## src/rtl/fsm_tick_counter.sv

```systemverilog
// Counts active-low ticks from an upstream 2-bit down-counter FSM, modulo TC+1.
// Define FSM_TICK_SEQ_CHECK_EN to build the sticky upstream sequence checker (seq_err).
module fsm_tick_counter #(
  parameter int WIDTH = 8,
  parameter int TC    = 9
) (
  input  logic             clk,
  input  logic             rst,
  input  logic             en,
  input  logic             clr,
  input  logic [1:0]       state_in,
  input  logic             y_in,
  output logic [WIDTH-1:0] count,
  output logic             wrap,
  output logic             seq_err
);

  localparam logic [WIDTH-1:0] TC_V = WIDTH'(TC);

  logic             y_prev_q;
  logic [WIDTH-1:0] count_q, count_d;
  logic             wrap_q, wrap_d;
  logic             tick;

  // Falling edge of y_in; a long low phase yields a single tick.
  assign tick = y_prev_q & ~y_in;

  always_comb begin
    count_d = count_q;
    wrap_d  = 1'b0;
    if (clr) begin
      count_d = '0;
    end else if (tick && en) begin
      if (count_q >= TC_V) begin
        count_d = '0;
        wrap_d  = 1'b1;
      end else begin
        count_d = count_q + WIDTH'(1);
      end
    end
  end

  always_ff @(posedge clk) begin
    if (rst) begin
      y_prev_q <= 1'b1;
      count_q  <= '0;
      wrap_q   <= 1'b0;
    end else begin
      y_prev_q <= y_in;
      count_q  <= count_d;
      wrap_q   <= wrap_d;
    end
  end

  assign count = count_q;
  assign wrap  = wrap_q;

`ifdef FSM_TICK_SEQ_CHECK_EN
  logic [1:0] st_prev_q;
  logic       chk_valid_q;
  logic       seq_err_q;
  logic [1:0] st_dec;
  logic       viol;

  assign st_dec = st_prev_q - 2'd1;
  // Holding the state is legal; only a step other than -1 (mod 4) is flagged.
  assign viol = (chk_valid_q && (state_in != st_prev_q) && (state_in != st_dec))
             || (y_in != (state_in != 2'b00));

  always_ff @(posedge clk) begin
    if (rst) begin
      st_prev_q   <= 2'b11;
      chk_valid_q <= 1'b0;
      seq_err_q   <= 1'b0;
    end else begin
      st_prev_q   <= state_in;
      chk_valid_q <= ~clr;
      seq_err_q   <= clr ? 1'b0 : (seq_err_q | viol);
    end
  end

  assign seq_err = seq_err_q;
`else
  logic unused_state;
  assign unused_state = ^state_in;
  assign seq_err      = 1'b0;
`endif

endmodule
```

## config.mk

```make
export PLATFORM = asap7
export DESIGN_NAME = fsm_tick_counter
export DESIGN_NICKNAME = d
export VERILOG_FILES = /design/src/rtl/fsm_tick_counter.sv
export SDC_FILE = /design/constraint.sdc
export NUM_CORES = 1
export LEC_CHECK = 0
export BUFFER_PORTS_ARGS = -buffer_cell BUFx2_ASAP7_75t_R
export CAP_MARGIN = 25
export CORE_AREA = 1 1 5.1 5.3
export CORNER = TC
export CTS_CLUSTER_DIAMETER = 8
export CTS_CLUSTER_SIZE = 8
export DETAILED_ROUTE_END_ITERATION = 10
export DIE_AREA = 0 0 6.1 6.3
export GPL_TIMING_DRIVEN = 0
export SLEW_MARGIN = 15
export SYNTH_ARGS = -nofsm -noshare
export SYNTH_HDL_FRONTEND = slang
export SYNTH_SLANG_ARGS = --single-unit
```

## constraint.sdc

```tcl
# times in ps, capacitances in fF
create_clock -name clk -period 167 [get_ports clk]
set_input_delay 8.35 -clock clk [delete_from_list [all_inputs] [get_ports clk]]
set_output_delay 8.35 -clock clk [all_outputs]
set_load 1 [all_outputs]
```

==> impl.org, run 1 <==
** Global routing
- Remaining global-route overflow :: 0
- The first global-routing pass estimated 149 µm of wire.
- GRT Resource Usage Total :: 3.14%
- The via count of the first global-routing pass was 352.
- Pin count of the biggest net entering global routing :: 8

** Setup path
- Reg2Reg Launch Point :: count[1]
- On the critical path, the stage with the largest delay is an instance of DFFHQNx1_ASAP7_75t_R.
- Critical setup path kind :: reg2reg
- Highest cell delay on the worst timing path :: 63 ps
- Maximum fanout encountered on the critical timing path :: 3
- For the worst setup path, the data arrival time is 213 ps.
- The worst register-to-register path has a depth of 3.
- Endpoint of the lowest-slack register-to-register path :: count[2]
- Critical Path Start Type :: register
- For the worst setup path, the data required time is 197 ps.
- Across all register-to-register paths, the minimum setup slack is -16 ps.
- CP Capture Type :: register
- Cell-by-cell trace of the critical path :: OR5x1 > XNOR2x1 > OA211x2

** Final layout
- Of the cells placed in the final design, the portion with a size suffix greater than 1 is 53.4%.
- Leaving out fill and tap cells, the most frequent cell in the layout is BUFx2_ASAP7_75t_R.
- For this run, the post-layout net count is 67.
- 0 antenna diodes ended up in the layout.
- The top cell types in the final layout, fill and taps aside, are 19 x BUFx2_ASAP7_75t_R, 6 x DFFHQNx1_ASAP7_75t_R, 5 x TIELOx1_ASAP7_75t_R.
- Design Area, Final :: 6.88 µm²
- Growth of design area from synthesis to finish :: 51.3%
- Counting the fill cells in the layout gives 105.
- Post-Layout Cell Count :: 88

** Floorplan
- Die boundary height :: 6.30 µm
- Initial cell density of the core :: 27.7%
- Site row count :: 15
- Die Outline Area :: 38.4 µm²
- In this run the count of I/O pins placed on the die edge is 17.
- Horizontal extent of the die :: 6.10 µm
- CORE AREA :: 16.4 µm²

** Routing
- In this run the remaining antenna-violating nets after routing total 0.
- Routed length on M2 :: 28 µm
- Number of vias per cell after detailed routing :: 4.27
- Aggregate routed wire length :: 83 µm
- DRT Pass-1 Iters :: 2
- In the detailed route, the total length drawn on M4 is 5 µm.
- After detailed routing, the number of remaining DRC violations is 0.
- In the detailed route, the total length drawn on M3 is 41 µm.
- Dividing the detail-routed wire length by the instance count gives 0.943 µm.
- Initial detailed-routing violation count :: 3
- The final route contains 376 vias.

** CTS
- TritonCTS clock tree :: built
- Later-pin clock latency in the skew report :: 35 ps
- After clock tree synthesis, the clock-pin slew on the worst setup and hold paths is 12 ps.
- CTS HTree Levels :: 1
- Root buffer cell :: BUFx2_ASAP7_75t_R
- Post-cts gate resize count :: 0
- Maximum root-to-sink buffer count :: 2
- In this run, CTS created clock tree buffers numbering 3.
- Clock Sinks :: 6

** Yosys
- Mean post-synth cell area :: 0.123 µm²
- The cell area that synthesis handed to floorplanning was 4.55 µm².
- The number of different library cells used by synthesis comes to 16.
- The synthesized netlist devotes 7.69% of its cell area to XOR and XNOR gates.
- Count of state elements after synthesis :: 6
- Biggest area contributors in the synthesized netlist :: DFFHQNx1_ASAP7_75t_R 38%, BUFx2_ASAP7_75t_R 8.0%, OA211x2_ASAP7_75t_R 7.7%
- Sequential fraction of the synthesis area :: 38.5%
- Area fraction of the dominant cell type after synthesis :: 38.5%
- Simple-Gate Fraction of Synth Area :: 22.4%
- After synthesis, the largest family of logic cells by area is simple AND/OR/NAND/NOR gates.
- Area fraction in compound gates after synthesis :: 15.7%
- Adder-cell share of the synthesized area :: 0%
- DFFHQNx1_ASAP7_75t_R takes more of the synthesized area than any other cell.
- The cell count after synthesis came out at 37.
- Warnings from Yosys :: 1

** Place
- Post-DP Area :: 6.25 µm²
- Inst Count DP :: 80
- The count of buffers added on input and output ports is 9.
- The congestion estimate from routability-driven global placement came to 0.465.
- Detailed placement ended at an HPWL of 69.5 µm.

** STA
- Actual transition at the worst max-transition pin :: 60.4 ps
- The final hold violation count came to 0.
- Number of pins with negative max-slew slack in the final report :: 0
- Max-Slew Margin vs Limit :: 81.1%
- Static timing analysis puts the maximum clock frequency at 5.45 GHz.
- RSZ-0062 raised after global routing :: yes
- After layout, the minimum clock period comes to 183 ps.
- Final period util :: 110%
- In the post-route analysis, the smallest setup slack over all paths is -16.5 ps.
- Final setup violating endpoints :: 4
- For the final database, setup skew stands at 1.49 ps.

** Pwr
- In this run the static leakage power is 6.51 nW.
- Peak supply drop :: 2.33 mV
- Ratio of total power to cell area :: 12,700 nW/µm²

** Hold path
- Critical hold path startpoint :: y_in
- Counting instances, the worst hold path has a depth of 2.
- Type of the worst min-delay path :: in2reg
- Endpoint, Worst Hold :: y_prev_q

** Flow run
- Reported max-cap violation count :: 0

** Outcome
- The final reports fail on negative setup slack.
- The flow ran to the end, but the final reports show violations.
==> logic make-up (layout without fill, tap and decap cells) <==
group	count (synthesis)	after routing
compound gates	6	6
xor+xnor	2	2
buf+inv	11	28
flops	6	6
other cells	1	5
simple gates	11	11
==> worst max-delay path by stage <==
stage / startpoint / endpoint / slack (ps)
2_1_floorplan: count[1] / count[1] / -17
3_3_place_gp: count[1] / count[1] / -22
3_5_place_dp: count[1] / count[1] / -22
4_1_cts: count[1] / count[2] / -17
5_1_grt: count[1] / count[2] / -21
6_report: count[1] / count[2] / -16
==> metal layers <==
| metal | up-vias | part of all wire (%) | track usage (%) |
|---|---|---|---|
| M1 | 154 | - | - |
| M6 | 0 | 0 | 0 |
| M7 | - | 0 | 0 |
| M4 | 11 | 6.0 | 1.03 |
| M5 | 0 | 7.2 | 2.39 |
| M3 | 24 | 49 | 5.86 |
| M2 | 187 | 34 | 6.15 |
==> registers in the layout, indices dropped and copies added, names as in the netlist <==
register  cells
wrap          1
count         4
y_prev_q      1
==> layout make-up <==
cell class,count,area [µm²],share of cell area (%)
plain buffers,5,0.365,5.30
clock buffers,3,0.219,3.18
inverters,6,0.306,4.45
multi-input cells,19,2.08,30.3
flip-flops and latches,6,1.75,25.4
well taps,30,0.875,12.7
tie cells,5,0.219,3.18
repair buffers,14,1.06,15.5
==> worst max-delay path, delay by kind of cell (launching register included) <==
family,cells,cell delay (ps)
simple gates,1,56
xor+xnor,1,23
compound gates,1,35
flops,1,63
==> stage by stage <==
stage	total power [mW]	worst slack, ps	util, %	hold WS, ps	setup TNS [ps]
2_1_floorplan	0.0519	-16.9	-	18.3	-30.5
3_5_place_dp	0.0549	-21.9	38.1	37.2	-50.5
3_3_place_gp	0.0548	-21.7	38.1	37.0	-46.0
5_1_grt	0.0904	-21.1	42.0	0.161	-62.7
4_1_cts	0.0871	-17.4	41.5	0.283	-42.0
6_report	0.0872	-16.5	42.0	1.43	-42.1
==> cell usage after synthesis, drive strengths merged <==
cell    n
DFFHQN  6
INV     6
BUF     5
OA211   3
AND3    2
NOR2    2
OAI21   2
OR2     2
OR3     2
OR5     2
XNOR2   2
AND2    1
AO32    1
TIELO   1
==> what timing repair did <==
item                                    CTS  global route
endpoints found under the setup margin    4             5
pin swaps                                 3             0
endpoints found under the hold margin     1             1
hold buffers                              1             1
setup buffers                             3             0
==> power by group <==
| part | switching, mW | internal, mW | leakage (nW) |
|---|---|---|---|
| Clock | 0.0143 | 0.0182 | 0.205 |
| Combinational | 0.00480 | 0.00588 | 4.98 |
| Sequential | 0.000522 | 0.0436 | 1.32 |
Note: power is estimated with default switching activity, not from simulation.
==> run 2: changes to the inputs <==
HOLD_SLACK_MARGIN = 6.0   (was default)
==> run 2 against run 1 <==
  * The flow still finishes with violations (negative setup slack)
  * Maximum frequency is 0.39% lower
  * Sequential share of layout area is 0.58 points lower
  * Non-clock buffer count is 2 higher
  * Critical path depth stayed put
  * Sequential power hardly changed
  * Global-route usage is 0.077 points higher
  * Via count is 5.9% higher
  * Setup slack worse by 0.71 ps
  * Combinational power is 6% higher
  * Worst hold slack better by 17 ps
  * Critical path type unchanged
  * Largest cell class unchanged
==> impl.org, run 2 (synthesis results as in run 1) <==
** Routing
- Detailed-route wire length per cell :: 0.978 µm (+3.7%)
- Number of design rule violations left after detail routing :: 0 (unchanged)
- Initial detailed-routing violation count :: 0 (-3)
- Remaining number of nets flagged by the antenna check after routing :: 0 (unchanged)
- Vias post-DR :: 398 (+5.9%)
- The average via count per standard cell came to 4.42 (+3.5%).
- Aggregate routed wire length :: 88 µm (+6.0%)
- DRT Pass-1 Iters :: 1 (-1)

** Setup path
- The critical path starts at count[1].
- Critical setup path kind :: reg2reg
- The largest stage delay on the critical path came to 63 ps (about the same).
- Worst r2r path cells :: 3 (unchanged)
- The startpoint identified for the worst register-to-register timing path is count[1].
- The required time of the worst setup path came to 197 ps (about the same).
- The critical path ends at count[2].
- The worst setup path is launched from a register.
- Traced cell by cell, the critical path runs through OR5x1 > XNOR2x1 > OA211x2.
- Maximum fanout encountered on the critical timing path :: 3 (unchanged)
- Register-to-register setup slack :: -17 ps (about the same)
- On the critical path the largest part of the delay comes from flip-flops.
- Endpoint of the lowest-slack register-to-register path :: count[2]
- Data arrival time of the critical path :: 214 ps (about the same)
- CP Capture Type :: register
- The number of cells on the critical path is 3 (unchanged).
- The count of buffer and inverter cells on the critical path is 0 (unchanged).
- Crit path max-delay cell type :: DFFHQNx1_ASAP7_75t_R

** STA
- The final worst slack is -17.2 ps (-0.711 ps).
- The final worst-path cycle share came to 110% (+0.43 points).
- Post-route minimum period :: 184 ps (+0.711 ps)
- The number of max-slew violations in the final report was 0 (unchanged).
- RSZ-0062 raised after global routing :: yes
- Fin Clk Skew :: 1.76 ps (+0.270 ps)
- The final hold violation count came to 0 (unchanged).
- Highest Clock Rate :: 5.43 GHz (-0.39%)
- The relative max-transition margin was 80.8% (-0.30 points).
- The final setup violation count is 4 (unchanged).
- The slew at the pin closest to its max-slew limit came to 61.4 ps (+0.973 ps).

** CTS
- The TritonCTS buffer count came to 3 (unchanged).
- Maximum root-to-sink buffer count :: 2 (unchanged)
- Clock tree synthesis selected as its root buffer the cell BUFx2_ASAP7_75t_R.
- Clock-pin slew reported for the worst setup and hold paths after clock tree synthesis :: 13 ps (about the same)
- The H-tree depth reported by CTS was 1 (unchanged).
- Later-pin clock latency in the skew report :: 35 ps (about the same)
- TritonCTS clock tree :: built
- Clock Sinks :: 6 (unchanged)

** Place
- Port bufs :: 9 (unchanged)
- HPWL after detailed placement :: 69.5 µm (unchanged)
- The worst slack after detailed placement is -21.9 ps (unchanged).
- Weighted congestion reported at the end of routability-driven placement :: 0.465 (unchanged)

** Pwr
- The highest ir drop seen on vdd came to 2.33 mV (+0.17%).
- The power after layout is 0.0882 mW (+1.0%).
- Part of the total power dissipated in sequential elements :: 50.0% (-0.5 points)
- The fraction of power consumed by combinational cells is 12.8% (+0.5 points).
- The switching share of power is 22.8% (+0.34 points).
- The power density relative to cell area was 12,500 nW/µm² (-1.3%).
- Switching pwr :: 0.0201 mW (+2.6%)
- The clock network power share was 37.2% (about the same).
- The leakage power is 6.77 nW (+4.0%).
- The internal power came to 0.0680 mW (+0.60%).

** Final layout
- Commonest cells after routing, fill and taps aside :: 21 x BUFx2_ASAP7_75t_R, 6 x DFFHQNx1_ASAP7_75t_R, 5 x TIELOx1_ASAP7_75t_R
- Fraction of final layout cells with drive strength greater than 1 :: 56.7% (+3.2 points)
- From synthesis to final layout, the design area changed by 54.8%.
- Antenna fix cells :: 0 (unchanged)
- Most frequent standard cell in the layout excluding fill and tap cells :: BUFx2_ASAP7_75t_R
- Final Net Count :: 69 (+3.0%)
- The number of flip-flops under the largest register name is 4 (unchanged).

** Hold path
- In this run the worst hold path is classified as in2reg.

** Global routing
- Vias in the first global route :: 368 (+4.5%)
- Remaining global-route overflow :: 0 (unchanged)
- Wire length of the first global-routing pass :: 153 µm (+2.7%)
- The global-route usage over all layers was 3.21% (+0.077 points).
- The pin count of the biggest net entering global routing came to 8 (unchanged).

** Outcome
- The final reports fail on negative setup slack.
- Outcome :: finished with violations

** Floorplan
- Site row count :: 15 (unchanged)
- Die Outline Area :: 38.4 µm² (unchanged)
- The placeable core area was 16.4 µm² (unchanged).
- Number of top-level design ports :: 17 (unchanged)
- Horizontal extent of the die :: 6.10 µm (unchanged)
- Die boundary height :: 6.30 µm (unchanged)
- Initial cell density of the core :: 27.7% (unchanged)

** Flow run
- The max-cap check violation count is 0 (unchanged).
==> run 2: cell count changes in the layout (fill, tap and decap cells not counted), sizes merged <==
cell | before | now
BUF | 22 | 24
==> run 2: per-stage QoR <==
step	std cells	TNS (ps)	cell area [µm²]	hold WS (ps)	util [%]
final	90	-44.9	7.04	18.3	42.9
after global routing	90	-62.2	7.04	17.9	42.9
after CTS	90	-42.0	7.03	18.6	42.8
after global placement	80	-46.0	6.25	37.0	38.1
after floorplan	41	-30.5	4.72	18.3	-
after detailed placement	80	-50.5	6.25	37.2	38.1
==> run 2: cell type report <==
type                    count  area, µm²
multi-input cells          19       2.10
plain buffers               5      0.365
repair buffers             16       1.21
flip-flops and latches      6       1.75
well taps                  30      0.875
tie cells                   5      0.219
inverters                   6      0.306
fillers                   106       9.36
clock buffers               3      0.219
==> run 2: worst min-delay path by stage <==
stage | startpoint | end | cells after the start
floorplan | rst | wrap | 2
global placement | clr | wrap | 3
detailed placement | clr | wrap | 3
CTS | y_in | y_prev_q | 3
global route | y_in | y_prev_q | 3
finish | y_in | y_prev_q | 3
==> run 2: power by group through the flow <==
stage / combinational [mW] / clock (mW) / sequential (mW)
final: 0.0113 / 0.0328 / 0.0441
after global routing: 0.0120 / 0.0348 / 0.0441
after CTS: 0.0111 / 0.0327 / 0.0441
after detailed placement: 0.00970 / 0 / 0.0452
after global placement: 0.00966 / 0 / 0.0452
after floorplan: 0.00679 / 0 / 0.0451
==> run 2: tightest hold or removal path: cells and delay by family <==
kind / cells / cell delay [ps]
buf+inv: 2 / 35
simple gates: 1 / 23
==> run 2: metal layers <==
layer / wire, µm / global-route usage (%)
M3: 42 / 6.02
M6: 0 / 0
M7: 0 / 0
M2: 31 / 6.36
M5: 7 / 2.39
M4: 5 / 1.03
==> run 2: what timing repair did <==
item,4_1_cts,5_1_grt
setup buffers,3,0
hold endpoints to repair,2,0
setup endpoints to repair,4,6
pin swaps,3,0
gates resized for setup,0,1
hold buffers,4,0
==> run 3: changes to the inputs <==
ABC_AREA = 1   (was default)
PLACE_DENSITY = 0.64   (was default)
SLEW_MARGIN = default   (was 15)
==> run 3 against run 2 <==
  * The run now ends clean
  * First-iteration DRC count stayed put
  * Worst hold slack got worse by 10 ps
  * Final cell count increased by 5.6%
  * Maximum frequency grew 14%
  * Synthesized cell count up 24%
  * Synthesized area grew 28%
  * Die area did not move
  * Combinational power grew 42%
  * Setup slack better by 23 ps
  * Critical path depth shrank 1
  * Utilization up 5.8 points
  * Via count is 1.3% lower
  * Critical path type is now reg2out
==> impl.org, run 3 <==
** Yosys
- Area fraction of the dominant cell type after synthesis :: 30.2% (-8.3 points)
- The part of the Yosys area used for sequential elements is 30.2% (-8.3 points).
- Synthesized instance count :: 46 (+24%)
- Simple-Gate Fraction of Synth Area :: 34.7% (+12 points)
- Count of state elements after synthesis :: 6 (unchanged)
- Adder-cell share of the synthesized area :: 0% (unchanged)
- In the post-synthesis netlist, the biggest area contributors are DFFHQNx1_ASAP7_75t_R 30%, NAND3x1_ASAP7_75t_R 8.3%, BUFx2_ASAP7_75t_R 6.3%.
- The compound-cell area share of the yosys netlist was 13.3% (-2.4 points).
- Warnings from Yosys :: 1 (unchanged)
- By area, the combinational part of the netlist is dominated by simple AND/OR/NAND/NOR gates.
- The commonest cells after synthesis are 6 x DFFHQNx1_ASAP7_75t_R, 5 x BUFx2_ASAP7_75t_R, 5 x INVx1_ASAP7_75t_R, 4 x NOR2x1_ASAP7_75t_R.
- The area share of xor/xnor cells in the synthesized design is 5.53% (-2.2 points).
- Among all cell types in the netlist, the one instantiated most often is DFFHQNx1_ASAP7_75t_R.
- The number of distinct library cells after synthesis is 19 (+3).
- Synth async-reset ratio :: 0% (unchanged)
- Of all cell types, the one taking the most synthesized area is DFFHQNx1_ASAP7_75t_R.
- Mean post-synth cell area :: 0.126 µm² (+2.6%)
- The post-synth design cell area is 5.80 µm² (+28%).
- For this run, the leading register cell type out of synthesis is DFFHQNx1_ASAP7_75t_R.

** Floorplan
- Site row count :: 15 (unchanged)
- Initial cell density of the core :: 35.4% (+7.6 points)
- CORE AREA :: 16.4 µm² (unchanged)
- The number of I/O pins came to 17 (unchanged).
- Horizontal extent of the die :: 6.10 µm (unchanged)
- Die boundary height :: 6.30 µm (unchanged)
- The die area is 38.4 µm² (unchanged).

** STA
- The final worst-path cycle share came to 96.6% (-14 points).
- Number of hold violations in the final report :: 0 (unchanged)
- The highest clock rate is 6.20 GHz (+14%).
- The final setup violation count is 0 (-4).
- Fin worst setup slack :: 5.68 ps (+22.9 ps)
- The worst clock skew was 1.45 ps (-0.303 ps).
- Setup repair after global routing left no endpoint under its margin.
- Max-Slew Margin vs Limit :: 81.2% (+0.41 points)
- The minimum clock period after layout is 161 ps (-22.9 ps).
- Actual transition at the worst max-transition pin :: 60.1 ps (-1.30 ps)
- The post-route worst hold slack came to 8.20 ps (-10.0 ps).
- Number of pins with negative max-slew slack in the final report :: 0 (unchanged)

** Setup path
- Highest cell delay on the worst timing path :: 79 ps (+16 ps)
- Register-to-register setup slack :: 6 ps (+23 ps)
- The slowest stage of the critical path is the DFFHQNx2_ASAP7_75t_R cell.
- The worst setup path is captured at an output port.
- The depth of the worst register-to-register path came to 3 (unchanged).
- The setup path with the least slack is of type reg2out.
- Required arrival time at the worst endpoint :: 159 ps (-38 ps)
- In this run the critical register-to-register path is captured at count[1].
- Maximum fanout encountered on the critical timing path :: 5 (+2)
- Reg2Reg Launch Point :: count[1]
- Critical Path Start Type :: register
- Data arrival time of the critical path :: 153 ps (-61 ps)
- The critical path goes through INVx2 > BUFx2.
- Kind of cell adding the most delay to the critical path :: flip-flops
- The count of buffer and inverter cells on the critical path came to 2 (+2).

** Flow run
- The max-cap check violation count came to 0 (unchanged).

** Hold path
- Critical hold path startpoint :: clr
- For hold timing, the worst endpoint is count[3].
- The instance count along the most critical hold path was 4 (+1).
- Type of the worst min-delay path :: in2reg

** Global routing
- The first-pass GRT wire length was 151 µm (-1.3%).
- The overflow left after global routing is 0 (unchanged).
- GRT Resource Usage Total :: 3.23% (+0.017 points)
- The pin count of the biggest net entering global routing is 7 (-1).
- Vias in the first global route :: 429 (+17%)

** Final layout
- Area taken by flip-flops and latches :: 1.76 µm² (+0.83%)
- The proportion of layout cells with a drive suffix above 1 is 52.3% (-4.4 points).
- The top cell types in the final layout, fill and taps aside, are 19 x BUFx2_ASAP7_75t_R, 5 x TIELOx1_ASAP7_75t_R, 5 x DFFHQNx1_ASAP7_75t_R.
- Area occupied by multi-input gates :: 3.11 µm² (+48%)
- The number of flip-flops under the largest register name was 4 (unchanged).
- The number of standard cells in the final layout excluding fillers came to 95 (+5.6%).
- Share of the core filled with cells :: 48.7% (+5.8 points)
- Final Net Count :: 74 (+7.2%)
- The area growth from synthesis to layout is 37.7%.
- Filler Cells Inserted :: 97 (-8.5%)
- The library cell used most frequently in the layout, excluding fill and tap cells, is BUFx2_ASAP7_75t_R.
- Antenna fix cells :: 0 (unchanged)

** CTS
- Root buffer cell :: BUFx2_ASAP7_75t_R
- TritonCTS built the clock tree.
- The clock transition at the registers of the reported paths is 12 ps (about the same).
- The TritonCTS sink count came to 6 (unchanged).
- The H-tree depth reported by CTS came to 1 (unchanged).
- The TritonCTS buffer count is 3 (unchanged).
- Later-pin clock latency in the skew report :: 36 ps (about the same)
- The number of buffers on the longest clock path came to 2 (unchanged).

** Routing
- Initial detailed-routing violation count :: 0 (unchanged)
- The residual antenna-violating net count after detailed routing was 0 (unchanged).
- The residual DRC count is 0 (unchanged).
- The total via count after detailed routing was 393 (-1.3%).
- The average via count per standard cell was 4.14 (-6.5%).
- The wire length reported by the detailed router was 82 µm (-6.8%).
- DRT Pass-1 Iters :: 1 (unchanged)
- The final routed wire length divided by cell count came to 0.863 µm (-12%).

** Pwr
- The highest ir drop seen on vdd came to 2.78 mV (+19%).
- Leak Pwr :: 6.91 nW (+2.0%)
- The power density relative to cell area was 11,700 nW/µm² (-6.5%).

** Place
- HPWL after detailed placement :: 73.2 µm (+5.3%)
- Inst Count DP :: 89 (+11%)
- Weighted congestion reported at the end of routability-driven placement :: 0.476 (+2.5%)
- The count of buffers from port buffering is 9 (unchanged).
- The worst slack after detailed placement was -3.69 ps (+18.2 ps).

** Outcome
- The run finished with clean final reports.
run 3: layout make-up:
class                           instances  share of cell area [%]
Multi-Input combinational cell         25                    38.9
Clock buffer                            3                    2.74
Sequential cell                         6                    22.1
Buffer                                  6                    6.39
Inverter                                8                    5.11
Timing Repair Buffer                   12                    11.1
Tie cell                                5                    2.74
Tap cell                               30                    10.9
run 3: repair_timing:
item                                    4_1_cts  5_1_grt
hold buffers                                  2        0
pin swaps                                     0        1
setup buffers                                 0        1
endpoints found under the setup margin        1        1
endpoints found under the hold margin         1        0
gates resized for setup                       2        0
run 3: report_power, final:
group | total, mW | switching, mW | internal [mW] | leakage [nW]
Combinational | 0.0160 | 0.00847 | 0.00757 | 5.33
Clock | 0.0331 | 0.0150 | 0.0182 | 0.205
Sequential | 0.0443 | 0.000748 | 0.0435 | 1.37
run 3: cell families (layout without fill, tap and decap cells):
kind of cell | after synthesis | after routing
AND/OR/NAND/NOR | 16 | 16
buffers and inverters | 14 | 29
AO/OA/AOI/OAI | 7 | 7
flip-flops | 6 | 6
XOR/XNOR | 2 | 2
other | 1 | 5
run 3: how the worst max path moves through the flow:
stage	from	to	slack, ps	depth (start not counted)
floorplan	count[1]	count[1]	2	3
global placement	count[1]	count[3]	-4	5
detailed placement	count[1]	count[3]	-4	5
CTS	count[1]	count[3]	3	5
global route	y_prev_q	count[2]	0.3	4
finish	count[1]	count[1]	6	2
run 3: routing by layer:
layer / global-route usage [%] / vias to the layer above / part of all wire [%] / wire [µm]
M7: 0 / - / 0 / 0
M6: 0 / 0 / 0 / 0
M5: 1.96 / 0 / 9.8 / 8
M4: 3.90 / 12 / 15 / 12
M3: 5.04 / 22 / 43 / 35
M2: 5.52 / 191 / 32 / 26
M1: - / 168 / - / -
run 3: through the flow:
step	area, µm²	power, mW	TNS, ps
after detailed placement	7.51	0.0606	-9.39
final	7.99	0.0935	0
after global placement	7.51	0.0605	-8.59
after floorplan	5.98	0.0574	0
after CTS	7.90	0.0941	0
after global routing	7.99	0.0966	0
run 3: tightest hold or removal path: cells and delay by family:
family | cells | cell delay, ps
buf+inv | 1 | 13
simple gates | 2 | 24
compound gates | 1 | 10
